**src/rtl/burst_strobe_gen_pkg.sv**
```systemverilog
// Shared state encoding, default limits and width helper for the burst strobe generator
// and the capture controller that reuses the same timing states.
package burst_strobe_gen_pkg;

   typedef enum logic [1:0] {
      ST_IDLE   = 2'd0,
      ST_RUN    = 2'd1,
      ST_FINISH = 2'd2
   } state_t;

   localparam int PERIOD_MAX_DEF = 65535;
   localparam int BURST_MAX_DEF  = 255;

   // Bits needed to hold v (65535 -> 16, 255 -> 8); never less than one.
   function automatic int func_log2(input int v);
      int bits;
      bits = 1;
      for (int i = 1; i < 32; i++) begin
         if ((v >> i) != 0) begin
            bits = i + 1;
         end else begin
            bits = bits;
         end
      end
      return bits;
   endfunction

endpackage

```
**src/rtl/burst_strobe_gen_phase_divider.sv**
```systemverilog
// Phase divider: counts 1..period and flags the cycle whose registered strobe is due.
// o_tick is combinational so the caller can register the strobe on the same edge.
module phase_divider #(
   parameter int PW = 16
) (
   input  logic          i_clk,
   input  logic          i_rst_n,
   input  logic          i_load,
   input  logic          i_ena,
   input  logic [PW-1:0] i_period,
   output logic          o_tick
);

   localparam logic [PW-1:0] ONE = PW'(1);

   logic [PW-1:0] r_phase;
   logic [PW-1:0] r_period;
   logic [PW-1:0] w_next;
   logic [PW-1:0] w_per;

   // Next phase value; loading starts at phase 1 so period=1 strobes on the very next cycle.
   always_comb begin
      w_per  = r_period;
      w_next = r_phase;
      if (i_load) begin
         w_per  = i_period;
         w_next = ONE;
      end else if (i_ena) begin
         w_per = r_period;
         if (r_phase == r_period) begin
            w_next = ONE;
         end else begin
            w_next = r_phase + ONE;
         end
      end else begin
         w_per  = r_period;
         w_next = r_phase;
      end
      o_tick = (i_load | i_ena) & (w_next == w_per);
   end

   // Phase and latched period registers.
   always_ff @(posedge i_clk or negedge i_rst_n) begin
      if (!i_rst_n) begin
         r_phase  <= {PW{1'b0}};
         r_period <= {PW{1'b0}};
      end else if (i_load) begin
         r_phase  <= w_next;
         r_period <= i_period;
      end else if (i_ena) begin
         r_phase <= w_next;
      end else begin
         r_phase <= r_phase;
      end
   end

endmodule

```
**src/rtl/burst_strobe_gen.sv**
```systemverilog
// Programmable strobe generator: one-cycle enables every period clocks, for a finite
// burst or continuously, with start/stop control and busy/done/cfg_err status.
module burst_strobe_gen
   import burst_strobe_gen_pkg::*;
#(
   parameter int PERIOD_MAX = PERIOD_MAX_DEF,
   parameter int BURST_MAX  = BURST_MAX_DEF
) (
   input  logic                           clk,
   input  logic                           rst,
   input  logic                           start,
   input  logic                           stop,
   input  logic [func_log2(PERIOD_MAX)-1:0] period,
   input  logic [func_log2(BURST_MAX)-1:0]  burst_len,
   output logic                           strobe,
   output logic [func_log2(BURST_MAX)-1:0]  strobe_idx,
   output logic                           busy,
   output logic                           done,
   output logic                           cfg_err
);

   localparam int PW = func_log2(PERIOD_MAX);
   localparam int BW = func_log2(BURST_MAX);

   state_t        r_state;
   logic          r_strobe;
   logic [BW-1:0] r_idx;
   logic          r_busy;
   logic          r_done;
   logic          r_cfg_err;
   logic          r_last;
   logic [BW-1:0] r_cnt;
   logic [BW-1:0] r_blen;

   logic          w_accept;
   logic          w_run_ena;
   logic          w_tick;
   logic          w_final;
   logic [BW-1:0] w_cnt_base;
   logic [BW-1:0] w_blen;

   phase_divider #(.PW(PW)) u_phase_divider (
      .i_clk    (clk),
      .i_rst_n  (rst),
      .i_load   (w_accept),
      .i_ena    (w_run_ena),
      .i_period (period),
      .o_tick   (w_tick)
   );

   // On an accepted start the counters restart from the freshly presented burst length.
   always_comb begin
      w_accept  = (r_state == ST_IDLE) && start && !stop && (period != {PW{1'b0}});
      w_run_ena = (r_state == ST_RUN) && !stop && !r_last;
      if (w_accept) begin
         w_cnt_base = {BW{1'b0}};
         w_blen     = burst_len;
      end else begin
         w_cnt_base = r_cnt;
         w_blen     = r_blen;
      end
      w_final = w_tick && (w_blen != {BW{1'b0}}) && (w_cnt_base == (w_blen - BW'(1)));
   end

   // Control FSM, strobe counter and all registered outputs.
   always_ff @(posedge clk or negedge rst) begin
      if (!rst) begin
         r_state   <= ST_IDLE;
         r_strobe  <= 1'b0;
         r_idx     <= {BW{1'b0}};
         r_busy    <= 1'b0;
         r_done    <= 1'b0;
         r_cfg_err <= 1'b0;
         r_last    <= 1'b0;
         r_cnt     <= {BW{1'b0}};
         r_blen    <= {BW{1'b0}};
      end else begin
         r_strobe  <= w_tick;
         r_idx     <= w_tick ? w_cnt_base : {BW{1'b0}};
         r_cnt     <= w_cnt_base + BW'(w_tick);
         r_done    <= 1'b0;
         r_cfg_err <= 1'b0;
         case (r_state)
            ST_IDLE: begin
               r_last <= w_final;
               if (w_accept) begin
                  r_state <= ST_RUN;
                  r_busy  <= 1'b1;
                  r_blen  <= burst_len;
               end else if (start && !stop) begin
                  r_busy    <= 1'b0;
                  r_cfg_err <= 1'b1;
               end else begin
                  r_busy <= 1'b0;
               end
            end
            ST_RUN: begin
               // Stop beats the pending FINISH, so a stop on the final strobe suppresses done.
               if (stop) begin
                  r_state <= ST_IDLE;
                  r_busy  <= 1'b0;
                  r_last  <= 1'b0;
               end else if (r_last) begin
                  r_state <= ST_FINISH;
                  r_busy  <= 1'b0;
                  r_done  <= 1'b1;
                  r_last  <= 1'b0;
               end else begin
                  r_busy <= 1'b1;
                  r_last <= w_final;
               end
            end
            ST_FINISH: begin
               r_state <= ST_IDLE;
               r_busy  <= 1'b0;
               r_last  <= 1'b0;
            end
            default: begin
               r_state <= ST_IDLE;
               r_busy  <= 1'b0;
               r_last  <= 1'b0;
            end
         endcase
      end
   end

   assign strobe     = r_strobe;
   assign strobe_idx = r_idx;
   assign busy       = r_busy;
   assign done       = r_done;
   assign cfg_err    = r_cfg_err;

endmodule

```
**config.mk**
```make
export PLATFORM = asap7
export DESIGN_NAME = burst_strobe_gen
export DESIGN_NICKNAME = d
export VERILOG_FILES = /design/src/rtl/burst_strobe_gen_pkg.sv /design/src/rtl/burst_strobe_gen_phase_divider.sv /design/src/rtl/burst_strobe_gen.sv
export SDC_FILE = /design/constraint.sdc
export NUM_CORES = 1
export LEC_CHECK = 0
export ABC_AREA = 1
export ABC_CLOCK_PERIOD_IN_PS = 690
export BUFFER_PORTS_ARGS = -buffer_cell BUFx2_ASAP7_75t_R
export CORE_UTILIZATION = 61
export CORNER = TC
export DETAILED_ROUTE_END_ITERATION = 10
export PLACE_DENSITY_LB_ADDON = 0.25
export SYNTH_ARGS = -nofsm -noshare
export SYNTH_HDL_FRONTEND = slang
export SYNTH_HIERARCHICAL = 1
export SYNTH_MINIMUM_KEEP_SIZE = 0
export SYNTH_SLANG_ARGS = --single-unit
```
**constraint.sdc**
```tcl
# times in ps, capacitances in fF
create_clock -name clk -period 690 [get_ports clk]
set_input_delay 69 -clock clk [delete_from_list [all_inputs] [get_ports clk]]
set_output_delay 69 -clock clk [all_outputs]
set_load 0.5 [all_outputs]
```
-- Word level (Yosys, flattened, before mapping)
Cells that the tools add are included.
- register bits: 63
- bits in latches: 0
- bits in writable memories: 0
- memory bits (read-only): 0
- memories kept: 0
- add/sub/neg operators: 3
- $mul: 0
- divide/modulo/power cells: 0
- magnitude comparators: 0
- equality and inequality tests: 6
- shift-type cells: 0
- mux-type cells: 26
- bitwise gates (word level): 2
- reductions and logical operators: 15
- operator list (cell ; count):
    16-bit 2-to-1 mux ; 6
    16-bit equality test ; 2
    8-bit 2-to-1 mux ; 3
    16-bit by 1-bit adder with 16-bit output (second input constant) ; 1
    16-bit nonzero test ; 1
    1-bit 2-to-1 mux ; 11
    8-bit by 1-bit adder with 8-bit output ; 1
    8-bit equality test ; 1
    1-bit logical AND ; 8
    8-bit nonzero test ; 1
    8-bit by 1-bit subtractor with 8-bit output (second input constant) ; 1
    2-bit 2-to-1 mux ; 3
    1-bit one-hot mux with 2 select lines ; 2
    2-bit one-hot mux with 2 select lines ; 1
    3-bit inequality test (second input constant) ; 1
    2-bit by 1-bit equality test with 1-bit output (second input constant) ; 1
    1-bit logical NOT ; 2
    2-bit logical NOT ; 1
    2-bit by 1-bit inequality test with 1-bit output (second input constant) ; 1
    2-bit AND reduction ; 1
    2-bit nonzero test ; 1
    1-bit AND ; 1
    1-bit OR ; 1

-- Depth between registers and ports, before layout
Gate-level depths: netlist of the first run.
- depth in word-level cells: 12
- gate-level depth with buffers: 28
- depth with buffers taken out: 24

-- Modules after synthesis
Netlist of the first run, hierarchy kept.
- by module, submodules not included (module ; times used ; cells each ; area an instance (um^2) ; seq. area each (um^2)):
    phase_divider ; 1 ; 296 ; 39.147 ; 12.131
    burst_strobe_gen ; 1 ; 219 ; 30.049 ; 11.751

-- Least setup slack after synthesis of the first run
OpenSTA, ideal clock, no wires.
- path type: register to register
- start point: register r_state[0]
- end point: register r_cnt[7]
- library setup time: 18.9 ps
- data arrival time: 640.3 ps
- path slack: 30.8 ps
- stages on the path, launching flop included: 25
- buffers on the path: 6
- period minus slack after synthesis: 659.2 ps
- cell sequence: DFFASRHQNx1 NAND2x1 OR3x1 AOI21x1 BUFx6f BUFx6f BUFx2 BUFx2 BUFx2 AOI21x1 NAND2x1 NOR2x1 OAI21x1 NOR2x1 NAND2x1 NOR3x1 BUFx2 AND2x4 NAND2x2 NOR2x2 NAND2x2 NOR2x1 NAND2x1 NOR2x1 XOR2x2
- word-level cells in the longest chain between the ends: 8
- elaborated cells between the ends (all ways): 15
- those cells by class: add/sub (1); eq/ne (2); mux (4); bitwise (2); reduce/logical (6)
- ends and longest elaborated chain (item ; line ; source):
    start, declared ; burst_strobe_gen.sv:25 ; state_t r_state;
    start signal, assigned ; burst_strobe_gen.sv:68 ; r_state <= ST_IDLE;
    start signal, assigned ; burst_strobe_gen.sv:87 ; r_state <= ST_RUN;
    start signal, assigned ; burst_strobe_gen.sv:100 ; r_state <= ST_IDLE;
    2-bit logical NOT * ; burst_strobe_gen.sv:53 ; w_accept = (r_state == ST_IDLE) && start && !stop && (period != {PW{1'b0}});
    1-bit logical AND * (3 in a row) ; burst_strobe_gen.sv:53 ;
    net w_accept ; burst_strobe_gen.sv:35 ; logic w_accept;
    16-bit 2-to-1 mux, on equally long branches ; - ;
    16-bit equality test ; burst_strobe_gen_phase_divider.sv:39 ; o_tick = (i_load | i_ena) & (w_next == w_per);
    1-bit AND * ; burst_strobe_gen_phase_divider.sv:39 ;
    net w_tick ; burst_strobe_gen.sv:37 ; logic w_tick;
    8-bit by 1-bit adder with 8-bit output * ; burst_strobe_gen.sv:80 ; r_cnt <= w_cnt_base + BW'(w_tick);
    end signal, assigned ; burst_strobe_gen.sv:75 ; r_cnt <= {BW{1'b0}};
    end signal, assigned ; burst_strobe_gen.sv:80 ;
    end, declared ; burst_strobe_gen.sv:32 ; logic [BW-1:0] r_cnt;
Mark *: on every way through the listed nets, which the timed path passes. The rest lies on a longest branch.
A chain may end at the register's enable or synchronous reset.

-- Worst setup path in the final report of the first run
- start point: register r_state[0]
- end point: register r_cnt[7]
- word-level cells in the longest chain between the ends: 8
- elaborated cells between the ends (all ways): 15
- those cells by class: add/sub (1); eq/ne (2); mux (4); bitwise (2); reduce/logical (6)
- ends and longest elaborated chain (item ; line):
    2-bit by 1-bit equality test with 1-bit output / 2-bit logical NOT (equally long branches) ; burst_strobe_gen.sv:54, burst_strobe_gen.sv:53
    1-bit logical AND, on equally long branches (2 in a row) ; burst_strobe_gen.sv:54, burst_strobe_gen.sv:53
    16-bit 2-to-1 mux / 1-bit logical AND (equally long branches) ; burst_strobe_gen_phase_divider.sv:28, burst_strobe_gen.sv:53
    16-bit 2-to-1 mux, on equally long branches ; -
    16-bit equality test ; burst_strobe_gen_phase_divider.sv:39
    1-bit AND * ; burst_strobe_gen_phase_divider.sv:39
    net w_tick ; burst_strobe_gen.sv:37
    8-bit by 1-bit adder with 8-bit output * ; burst_strobe_gen.sv:80
Marked as above.

==> impl_metrics.json, run 1 <==
{
  "status": "finished clean",
  "postSynthRegisterBits": 63,
  "synth.yosys.seq_area_share": 0.345,
  "finalSetupViolCount": 0,
  "maximum_ir_drop_on_the_vdd_rail_mv": 2.42,
  "cts_max_level": 3,
  "total_power_w": 0.000318,
  "drc": 0,
  "routed-via-count": 4290,
  "chipWidth_um": 12.7,
  "avgViaCountPerCell": 6.15,
  "count_of_warnings_emitted_by_yosys": 33,
  "grt-busiest-layer": "M3",
  "min_to": "cfg_err$_DFF_PN0_",
  "layout.cells.most_common_list": "NAND2x1_ASAP7_75t_R (84), NOR2x1_ASAP7_75t_R (77), INVx1_ASAP7_75t_R (76)",
  "place_ws_ps": 78.2,
  "min_path_type": "primary input to register",
  "wl_per_cell_um": 1.74,
  "synth_area_per_cell_um2": 0.134,
  "worst_skew_pair_later_pin_latency_ps": 63,
  "die-height_um": 12.7,
  "final.setup_skew_ps": 6.89,
  "placement_rows": 39,
  "crit-reg2reg-capture": "r_cnt[7]$_DFF_PN0_",
  "hp-start": "start",
  "ioPinCount": 40,
  "reg_to_reg_start": "r_state[0]$_DFFE_PN0P_",
  "final_clock_period_utilization_by_the_worst_path": 0.909,
  "min_delay_path_depth": 2,
  "clock-root-buffer": "BUFx2_ASAP7_75t_R",
  "power_leakage_nw": 50.1,
  "netSwitchingPower_w": 0.000138,
  "power.switching_fraction": 0.435,
  "tritoncts.num_buffers": 9,
  "peak_freq_ghz": 1.59,
  "reg2reg_slack_ps": 63,
  "worstPathRequired_ps": 735,
  "power_frac_clock": 0.199,
  "coreArea_um2": 111,
  "globalRoute.totalOverflow": 0,
  "finalMaxSlewViolations": 0,
  "final_hold_vios": 0,
  "grt_pass1_wl_um": 1970,
  "post_route_cells_drive_above_1_share": 0.263,
  "layout.cells.most_common": "NAND2x1_ASAP7_75t_R",
  "tritoncts_num_sinks": 63,
  "cts.hold.buffers_added": 0,
  "timing.final.ws_setup_ps": 63.0,
  "finalHoldWorstSlack_ps": 23.4,
  "power.combinational.fraction": 0.463,
  "seqPwrFrac": 0.337,
  "gp_routability_congestion": 0.591,
  "cts_max_path_buffers": 2,
  "ys_async_sr_fraction": 1.00,
  "critPathCaptureType": "register",
  "flow.area_growth_from_synthesis_pct": 11.6,
  "gr-usage-m3": 0.224,
  "maximum_number_of_pins_on_one_net_before_global_route_repair": 64,
  "pwr_density_cell_nw_per_um2": 4110,
  "dp_hpwl_um": 973,
  "max_slew.worst_pin.slew_ps": 211,
  "rsz_0062_raised_after_global_routing": "false",
  "fraction_of_m4_tracks_used_by_global_routing": 0.0211,
  "cts_resized": 0,
  "cts.clk_slew.worst_paths_ps": 34,
  "drt_wl_total_um": 1210,
  "internal_power_w": 0.000180,
  "yosys_cell_types": 30,
  "postSynthCellCount": 515,
  "portBuffers": 39,
  "final_core_area_utilization": 0.693,
  "crit_fanout": 46,
  "tritoncts_clock_tree": "built",
  "postRouteAntennaNets": 0,
  "synthesis.area_um2": 69.2,
  "cts_setup_buffers": 0,
  "cp_data_arrival_time_ps": 672,
  "drt_pass1_iterations": 4,
  "floorplan.die_area_um2": 160,
  "post-route-min-period_ps": 627,
  "drt_iter0_markers": 54,
  "final_net_count": 644,
  "groute.layer.m2.usage": 0.190,
  "postSynth.topFlopCell": "DFFASRHQNx1_ASAP7_75t_R",
  "grt_pass1_vias": 4315,
  "rr_worst_depth": 20,
  "floorplan.initialDensity": 0.621,
  "total_global_route_track_usage": 0.0953,
  "start_kind": "register",
  "slew_headroom": 0.341,
  "setup.worst_path.class": "register to register",
  "timing.max_cap.violations": 0,
  "antenna_cell_count": 0,
  "fin_tns_setup_ps": 0
}
stage by stage:
stage	instance area [µm²]	cells
after floorplan	71.9	576
after global placement	76.0	683
after detailed placement	76.0	683
after CTS	77.2	697
after global routing	77.2	697
final	77.2	697
cell usage after synthesis (9+ instances only):
library cell             count  share of area
INVx1_ASAP7_75t_R           76          0.048
NOR2x1_ASAP7_75t_R          77          0.097
NOR3x1_ASAP7_75t_R           9          0.021
OAI21x1_ASAP7_75t_R         35          0.059
OA21x2_ASAP7_75t_R          11          0.016
NAND3x1_ASAP7_75t_R         10          0.023
NAND2x1_ASAP7_75t_R         84           0.11
NOR2x2_ASAP7_75t_R          11          0.023
AO21x1_ASAP7_75t_R           9          0.011
AOI21x1_ASAP7_75t_R         17          0.029
DFFASRHQNx1_ASAP7_75t_R     63           0.35
XOR2x2_ASAP7_75t_R          38          0.088
AND2x2_ASAP7_75t_R          14          0.018
XNOR2x2_ASAP7_75t_R         16          0.037
NAND2x2_ASAP7_75t_R         11          0.023
worst max path at each step:
stage                               to  slack, ps                    from
CTS                 r_cnt[7]$_DFF_PN0_         86  r_state[0]$_DFFE_PN0P_
global placement    r_cnt[7]$_DFF_PN0_         89                    stop
floorplan           r_cnt[7]$_DFF_PN0_         31  r_state[0]$_DFFE_PN0P_
global route        r_cnt[7]$_DFF_PN0_         35  r_state[0]$_DFFE_PN0P_
finish              r_cnt[7]$_DFF_PN0_         63  r_state[0]$_DFFE_PN0P_
detailed placement  r_cnt[7]$_DFF_PN0_         78              period[15]
area by class of cell:
| cell class | count | area, µm² |
|---|---|---|
| Clock buffer | 11 | 1.01 |
| Clock inverter | 3 | 0.233 |
| Fill cell | 597 | 34.2 |
| Inverter | 78 | 3.44 |
| Multi-Input combinational cell | 358 | 40.4 |
| Sequential cell | 63 | 23.9 |
| Tap cell | 78 | 2.27 |
| Tie cell | 63 | 2.76 |
| Timing Repair Buffer | 43 | 3.25 |
layer usage:
metal,share of wire,wire length [µm],up-vias
M7,0,0,-
M6,0,0,0
M5,0.026,31,0
M4,0.070,85,43
M3,0.57,692,187
M2,0.33,404,2358
M1,-,-,1702
state kept, by name, indices dropped and copies added, names as in the netlist, 2 cells and up:
signal	flops
u_phase_divider/r_phase	16
u_phase_divider/r_period	16
r_cnt	8
strobe_idx	8
r_blen	8
r_state	2
worst max-delay path, cell delays in order, from the launching register on:
cell                     delay [ps]
DFFASRHQNx1_ASAP7_75t_R          73
NAND2x1_ASAP7_75t_R              13
OR3x1_ASAP7_75t_R                38
AOI21x1_ASAP7_75t_R              57
BUFx6f_ASAP7_75t_R               46
NOR2x1_ASAP7_75t_R               31
AO21x1_ASAP7_75t_R               37
NOR2x1_ASAP7_75t_R               17
NOR2x1_ASAP7_75t_R               15
NAND2x1_ASAP7_75t_R              16
NOR2x1_ASAP7_75t_R               14
NAND2x1_ASAP7_75t_R              19
NOR3x1_ASAP7_75t_R               19
AND2x4_ASAP7_75t_R               27
NAND2x2_ASAP7_75t_R              14
NOR2x2_ASAP7_75t_R               19
NAND2x2_ASAP7_75t_R              16
NOR2x1_ASAP7_75t_R               20
NAND2x1_ASAP7_75t_R              20
NOR2x1_ASAP7_75t_R               16
XOR2x2_ASAP7_75t_R               34
power groups by stage:
stage	clock network (W)	logic, W	registers [W]
floorplan	0	0.000133	0.000107
finish	0.0000633	0.000147	0.000107
global route	0.0000670	0.000154	0.000108
global placement	0	0.000145	0.000109
CTS	0.0000637	0.000148	0.000107
detailed placement	0	0.000147	0.000110
cells by family (layout without fill, tap and decap cells):
logic type,Yosys count,in the layout,share of synthesized area
xor+xnor,56,56,0.130
compound gates,76,76,0.124
flops,63,63,0.345
buf+inv,92,135,0.0702
simple gates,226,226,0.329
other cells,2,63,0.00126
No activity file was read; power rests on OpenSTA's default activity.
==> run 2: changes to the inputs <==
- CORE_UTILIZATION: 61 -> 55
==> run 2 against run 1 <==
Non-clock buffer count increased by 1; critical path depth increased by 3; worst setup slack improved by 28 ps; global-route usage down 0.98 points; sequential power about the same; final cell count increased by 1.0%; hold slack better by 5.1 ps; clock skew fell by 2.8 ps; sequential cell count unchanged; power is 4.1% higher; critical path type unchanged; highest routed layer unchanged.
==> impl_metrics.json, run 2 (synthesis gave the netlist of run 1 again) <==
{
  "pwr_density_cell_nw_per_um2": 4250,
  "drt_iter0_markers": 79,
  "power_leakage_nw": 50.7,
  "cts_setup_buffers": 0,
  "final_hold_vios": 0,
  "slew_headroom": 0.325,
  "globalRoute.totalOverflow": 0,
  "finalMaxSlewViolations": 0,
  "placement_rows": 41,
  "wl_m3_um": 547,
  "coreArea_um2": 124,
  "reg2reg_slack_ps": 91,
  "final_clock_period_utilization_by_the_worst_path": 0.868,
  "power_frac_clock": 0.233,
  "crit_fanout": 10,
  "drt_pass1_iterations": 4,
  "seqPwrFrac": 0.324,
  "power.combinational.fraction": 0.442,
  "power.switching_fraction": 0.432,
  "drc": 0,
  "worstPathRequired_ps": 736,
  "timing.max_cap.violations": 0,
  "portBuffers": 39,
  "tritoncts_clock_tree": "built",
  "peak_freq_ghz": 1.67,
  "status": "finished clean",
  "max_slew.worst_pin.slew_ps": 216,
  "cts_max_path_buffers": 2,
  "postRouteAntennaNets": 0,
  "layout.cells.most_common_list": "NAND2x1_ASAP7_75t_R (84), NOR2x1_ASAP7_75t_R (77), INVx1_ASAP7_75t_R (76)",
  "internal_power_w": 0.000188,
  "worst_skew_pair_later_pin_latency_ps": 63,
  "place_ws_ps": 81.5,
  "final_cells": 704,
  "gp_routability_congestion": 0.536,
  "start_kind": "register",
  "final.setup_skew_ps": 4.09,
  "dp_hpwl_um": 933,
  "drt_wl_total_um": 1170,
  "avgViaCountPerCell": 6.07,
  "floorplan.initialDensity": 0.559,
  "layout.cells.most_common": "NAND2x1_ASAP7_75t_R",
  "floorplan.die_area_um2": 175,
  "tritoncts_num_sinks": 63,
  "fin_tns_setup_ps": 0,
  "post-route-min-period_ps": 599,
  "antenna_cell_count": 0,
  "detail_route.wirelength.m2_um": 490,
  "timing.final.ws_setup_ps": 91.3,
  "cp_data_arrival_time_ps": 645,
  "cts_resized": 0,
  "netSwitchingPower_w": 0.000143,
  "dp.cells": 688,
  "final_net_count": 645,
  "maximum_ir_drop_on_the_vdd_rail_mv": 2.58,
  "chipWidth_um": 13.2,
  "rsz_0062_raised_after_global_routing": "false",
  "finalHoldWorstSlack_ps": 28.5,
  "total_global_route_track_usage": 0.0855,
  "min_path_type": "primary input to register",
  "cts_max_level": 3,
  "cts.clk_slew.worst_paths_ps": 23,
  "die-height_um": 13.2,
  "detailroute.wirelength.m4_um": 92,
  "finalSetupViolCount": 0,
  "wl_per_cell_um": 1.66,
  "setup.worst_path.class": "register to register",
  "post_route_cells_drive_above_1_share": 0.267,
  "cts.hold.buffers_added": 0,
  "grt_pass1_wl_um": 1920,
  "critPathCaptureType": "register",
  "top_regs": "u_phase_divider/r_period (16), u_phase_divider/r_phase (16)",
  "ioPinCount": 40,
  "grt_pass1_vias": 3969,
  "maximum_number_of_pins_on_one_net_before_global_route_repair": 64,
  "routed-via-count": 4276,
  "tritoncts.num_buffers": 9,
  "flow.area_growth_from_synthesis_pct": 12.4,
  "clock-root-buffer": "BUFx4_ASAP7_75t_R"
}
-- run 2: stage by stage --
stage | area [µm²] | utilization | total power (W)
after detailed placement | 76.1 | 0.615 | 0.000256
after CTS | 77.8 | 0.628 | 0.000332
final | 77.8 | 0.628 | 0.000331
after global routing | 77.8 | 0.628 | 0.000344
after global placement | 76.1 | 0.615 | 0.000254
after floorplan | 71.9 | - | 0.000240
-- run 2: worst paths after layout --
path | start | end | cells after the start
hold / removal | start | cfg_err$_DFF_PN0_ | 2
setup / recovery | r_state[0]$_DFFE_PN0P_ | r_cnt[7]$_DFF_PN0_ | 23
max in group asynchronous | rst | strobe_idx[2]$_DFF_PN0_ | 2
setup reg to reg | r_state[0]$_DFFE_PN0P_ | r_cnt[7]$_DFF_PN0_ | 23
min in group asynchronous | rst | u_phase_divider/r_phase[6]$_DFFE_PN0P_ | 2
hold reg to reg | r_blen[7]$_DFFE_PN0P_ | r_blen[7]$_DFFE_PN0P_ | 1
-- run 2: routing by layer --
metal,track usage,vias to the layer above,part of all wire
M1,-,1704,-
M2,0.216,2348,0.42
M3,0.159,189,0.47
M4,0.0181,35,0.079
M5,0.0300,0,0.031
M6,0,0,0
M7,0,-,0
-- run 2: power by group through the flow --
stage | clock [W] | combinational [W] | sequential (W)
floorplan | 0 | 0.000133 | 0.000107
global route | 0.0000818 | 0.000154 | 0.000109
detailed placement | 0 | 0.000146 | 0.000110
finish | 0.0000772 | 0.000146 | 0.000107
CTS | 0.0000776 | 0.000147 | 0.000107
global placement | 0 | 0.000145 | 0.000109
-- run 2: area by class of cell --
class,instances,area (µm²)
Clock buffer,10,1.09
Inverter,78,3.44
Fill cell,687,46.0
Tie cell,63,2.76
Clock inverter,6,0.539
Sequential cell,63,23.9
Timing Repair Buffer,44,3.28
Multi-Input combinational cell,358,40.4
Tap cell,82,2.39
-- run 2: critical path, cell delays in order, from the launching register on --
cell and delay, ps:
DFFASRHQNx1_ASAP7_75t_R 72, INVx1_ASAP7_75t_R 13, AND3x1_ASAP7_75t_R 26, AND2x2_ASAP7_75t_R 42
INVx2_ASAP7_75t_R 32, NOR2x1_ASAP7_75t_R 17, NAND2x1_ASAP7_75t_R 21, NOR3x1_ASAP7_75t_R 27
XOR2x2_ASAP7_75t_R 43, OAI21x1_ASAP7_75t_R 17, NOR2x1_ASAP7_75t_R 17, NOR2x1_ASAP7_75t_R 15
NAND2x1_ASAP7_75t_R 16, NOR2x1_ASAP7_75t_R 14, NAND2x1_ASAP7_75t_R 17, NOR3x1_ASAP7_75t_R 18
AND2x4_ASAP7_75t_R 27, NAND2x2_ASAP7_75t_R 14, NOR2x2_ASAP7_75t_R 19, NAND2x2_ASAP7_75t_R 16
NOR2x1_ASAP7_75t_R 20, NAND2x1_ASAP7_75t_R 21, NOR2x1_ASAP7_75t_R 16, XOR2x2_ASAP7_75t_R 34
==> run 3: changes to the inputs <==
- CORE_ASPECT_RATIO: not set -> 0.9
- CORE_MARGIN: not set -> 1.5
- SLEW_MARGIN: not set -> 30
==> run 3 against run 2 <==
Routed wire length is 6.3% higher; power grew 1.7%; non-clock buffer count did not move; design area about the same; largest power group unchanged; global-route usage fell by 0.65 points; hold slack gained 1.7 ps; critical path type unchanged.
==> impl_metrics.json, run 3 (synthesis gave the netlist of run 1 again) <==
{
  "floorplan.initialDensity": 0.573,
  "fin_tns_setup_ps": 0,
  "timing.max_cap.violations": 0,
  "post-route-min-period_ps": 599,
  "drt_wl_total_um": 1240,
  "crit_chain": "INVx1 > AND3x1 > AND2x2 > INVx2 > NOR2x1 > NAND2x1 > NOR3x1 > XOR2x2 > OAI21x1 > NOR2x1 > NOR2x1 > NAND2x1 > NOR2x1 > NAND2x1 > NOR3x1 > AND2x4 > NAND2x2 > NOR2x2 > NAND2x2 > NOR2x1 > NAND2x1 > NOR2x1 > XOR2x2",
  "min_path_type": "primary input to register",
  "drt_pass1_iterations": 3,
  "clock-root-buffer": "BUFx4_ASAP7_75t_R",
  "tritoncts_num_sinks": 63,
  "power_leakage_nw": 51.0,
  "seqPwrFrac": 0.319,
  "globalRoute.totalOverflow": 0,
  "grt_pass1_wl_um": 2040,
  "layout.cells.most_common_list": "NAND2x1_ASAP7_75t_R (84), NOR2x1_ASAP7_75t_R (77), INVx1_ASAP7_75t_R (76)",
  "portBuffers": 39,
  "postRouteAntennaNets": 0,
  "slew_headroom": 0.336,
  "die-height_um": 13.6,
  "power.combinational.fraction": 0.438,
  "final_clock_period_utilization_by_the_worst_path": 0.868,
  "crit_slowest_cell": "DFFASRHQNx1_ASAP7_75t_R",
  "crit_start": "r_state[0]$_DFFE_PN0P_",
  "final_net_count": 645,
  "status": "finished clean",
  "cts_max_level": 3,
  "cts_max_path_buffers": 2,
  "peak_freq_ghz": 1.67,
  "max_slew.worst_pin.slew_ps": 213,
  "total_power_w": 0.000336,
  "dp_hpwl_um": 984,
  "wl_per_cell_um": 1.78,
  "drc": 0,
  "final.setup_skew_ps": 4.46,
  "setup.worst_path.class": "register to register",
  "cts.hold.buffers_added": 0,
  "maximum_number_of_pins_on_one_net_before_global_route_repair": 64,
  "total_global_route_track_usage": 0.0790,
  "timing.critical_path.buf_inv": 2,
  "crit_fanout": 10,
  "cts_setup_buffers": 0,
  "chipWidth_um": 14.8,
  "final_hold_vios": 0,
  "cts.clk_slew.worst_paths_ps": 20,
  "finalMaxSlewViolations": 0,
  "top_regs": "u_phase_divider/r_period (16), u_phase_divider/r_phase (16)",
  "layout.cells.most_common": "NAND2x1_ASAP7_75t_R",
  "flow.area_growth_from_synthesis_pct": 12.4,
  "hp-start": "start",
  "critical-path-max-stage-delay_ps": 72,
  "drt_iter0_markers": 31,
  "routed-via-count": 4353,
  "tritoncts_clock_tree": "built",
  "worst_skew_pair_later_pin_latency_ps": 63,
  "tritoncts.num_buffers": 9,
  "pwr_density_cell_nw_per_um2": 4320,
  "grt_pass1_vias": 4129,
  "placement_rows": 38,
  "avgViaCountPerCell": 6.24,
  "critPathCaptureType": "register",
  "maximum_ir_drop_on_the_vdd_rail_mv": 1.13,
  "cp_data_arrival_time_ps": 644,
  "antenna_cell_count": 0,
  "cts_resized": 0,
  "internal_power_w": 0.000198,
  "critical_path.top_delay_family": "simple AND/OR/NAND/NOR gates",
  "fillerInstances": 678,
  "post_route_cells_drive_above_1_share": 0.267,
  "netSwitchingPower_w": 0.000138,
  "power.switching_fraction": 0.410,
  "start_kind": "register",
  "crit_path_frequent_cell": "NOR2x1_ASAP7_75t_R",
  "rsz_0062_raised_after_global_routing": "false",
  "reg_to_reg_start": "r_state[0]$_DFFE_PN0P_",
  "coreArea_um2": 121,
  "ioPinCount": 40,
  "floorplan.die_area_um2": 202,
  "power_frac_clock": 0.243,
  "worstPathRequired_ps": 736,
  "finalSetupViolCount": 0,
  "gp_routability_congestion": 0.558
}
## run 3: changes by cell type in the layout (fill, tap and decap cells not counted), sizes merged
cell,change
BUF,+4
INV,-4
## run 3: layer usage
layer  wire (µm)  track usage  vias up
M1             -            -     1704
M2           514        0.188     2407
M3           583        0.153      213
M4           112       0.0243       29
M5            30       0.0207        0
M6             0            0        0
M7             0            0        -
## run 3: layout make-up
class	instances	area, µm²	area share
multi-input cells	358	40.4	0.519
inverters	78	3.44	0.0442
clock buffers	14	1.62	0.0208
well taps	76	2.22	0.0285
flip-flops and latches	63	23.9	0.307
tie cells	63	2.76	0.0354
repair buffers	44	3.34	0.0429
clock inverters	2	0.146	0.00187
## run 3: worst paths after layout
path / slack, ps / to / depth (start not counted)
max: 91 / r_cnt[7]$_DFF_PN0_ / 23
min: 30 / cfg_err$_DFF_PN0_ / 2
max reg2reg: 91 / r_cnt[7]$_DFF_PN0_ / 23
min reg2reg: 64 / r_blen[7]$_DFFE_PN0P_ / 1
max in group asynchronous: 587 / u_phase_divider/r_period[14]$_DFF_PN0_ / 2
min in group asynchronous: 47 / u_phase_divider/r_phase[7]$_DFFE_PN0P_ / 2
## run 3: metrics by stage
step | setup slack [ps] | hold slack, ps | instance area (µm²) | std cells | utilization
after floorplan | 30.8 | 47.8 | 71.9 | 576 | -
after global placement | 91.0 | 63.0 | 76.0 | 682 | 0.629
after detailed placement | 84.5 | 64.0 | 76.0 | 682 | 0.629
after CTS | 95.1 | 27.9 | 77.8 | 698 | 0.644
after global routing | 68.4 | 24.4 | 77.8 | 698 | 0.644
final | 91.3 | 30.2 | 77.8 | 698 | 0.644
## run 3: power by group through the flow
stage / sequential [W] / clock (W) / combinational [W]
5_1_grt: 0.000109 / 0.0000867 / 0.000155
4_1_cts: 0.000108 / 0.0000830 / 0.000147
2_1_floorplan: 0.000107 / 0 / 0.000133
6_report: 0.000107 / 0.0000818 / 0.000147
3_3_place_gp: 0.000109 / 0 / 0.000145
3_5_place_dp: 0.000110 / 0 / 0.000147
## run 3: worst register-to-register path, stage delays in order (launching register included)
cell and delay, ps:
DFFASRHQNx1_ASAP7_75t_R 72, INVx1_ASAP7_75t_R 13, AND3x1_ASAP7_75t_R 25, AND2x2_ASAP7_75t_R 41
INVx2_ASAP7_75t_R 36, NOR2x1_ASAP7_75t_R 18, NAND2x1_ASAP7_75t_R 22, NOR3x1_ASAP7_75t_R 29
XOR2x2_ASAP7_75t_R 43, OAI21x1_ASAP7_75t_R 17, NOR2x1_ASAP7_75t_R 16, NOR2x1_ASAP7_75t_R 16
NAND2x1_ASAP7_75t_R 16, NOR2x1_ASAP7_75t_R 16, NAND2x1_ASAP7_75t_R 19, NOR3x1_ASAP7_75t_R 18
AND2x4_ASAP7_75t_R 27, NAND2x2_ASAP7_75t_R 15, NOR2x2_ASAP7_75t_R 18, NAND2x2_ASAP7_75t_R 16
NOR2x1_ASAP7_75t_R 19, NAND2x1_ASAP7_75t_R 21, NOR2x1_ASAP7_75t_R 16, XOR2x2_ASAP7_75t_R 34
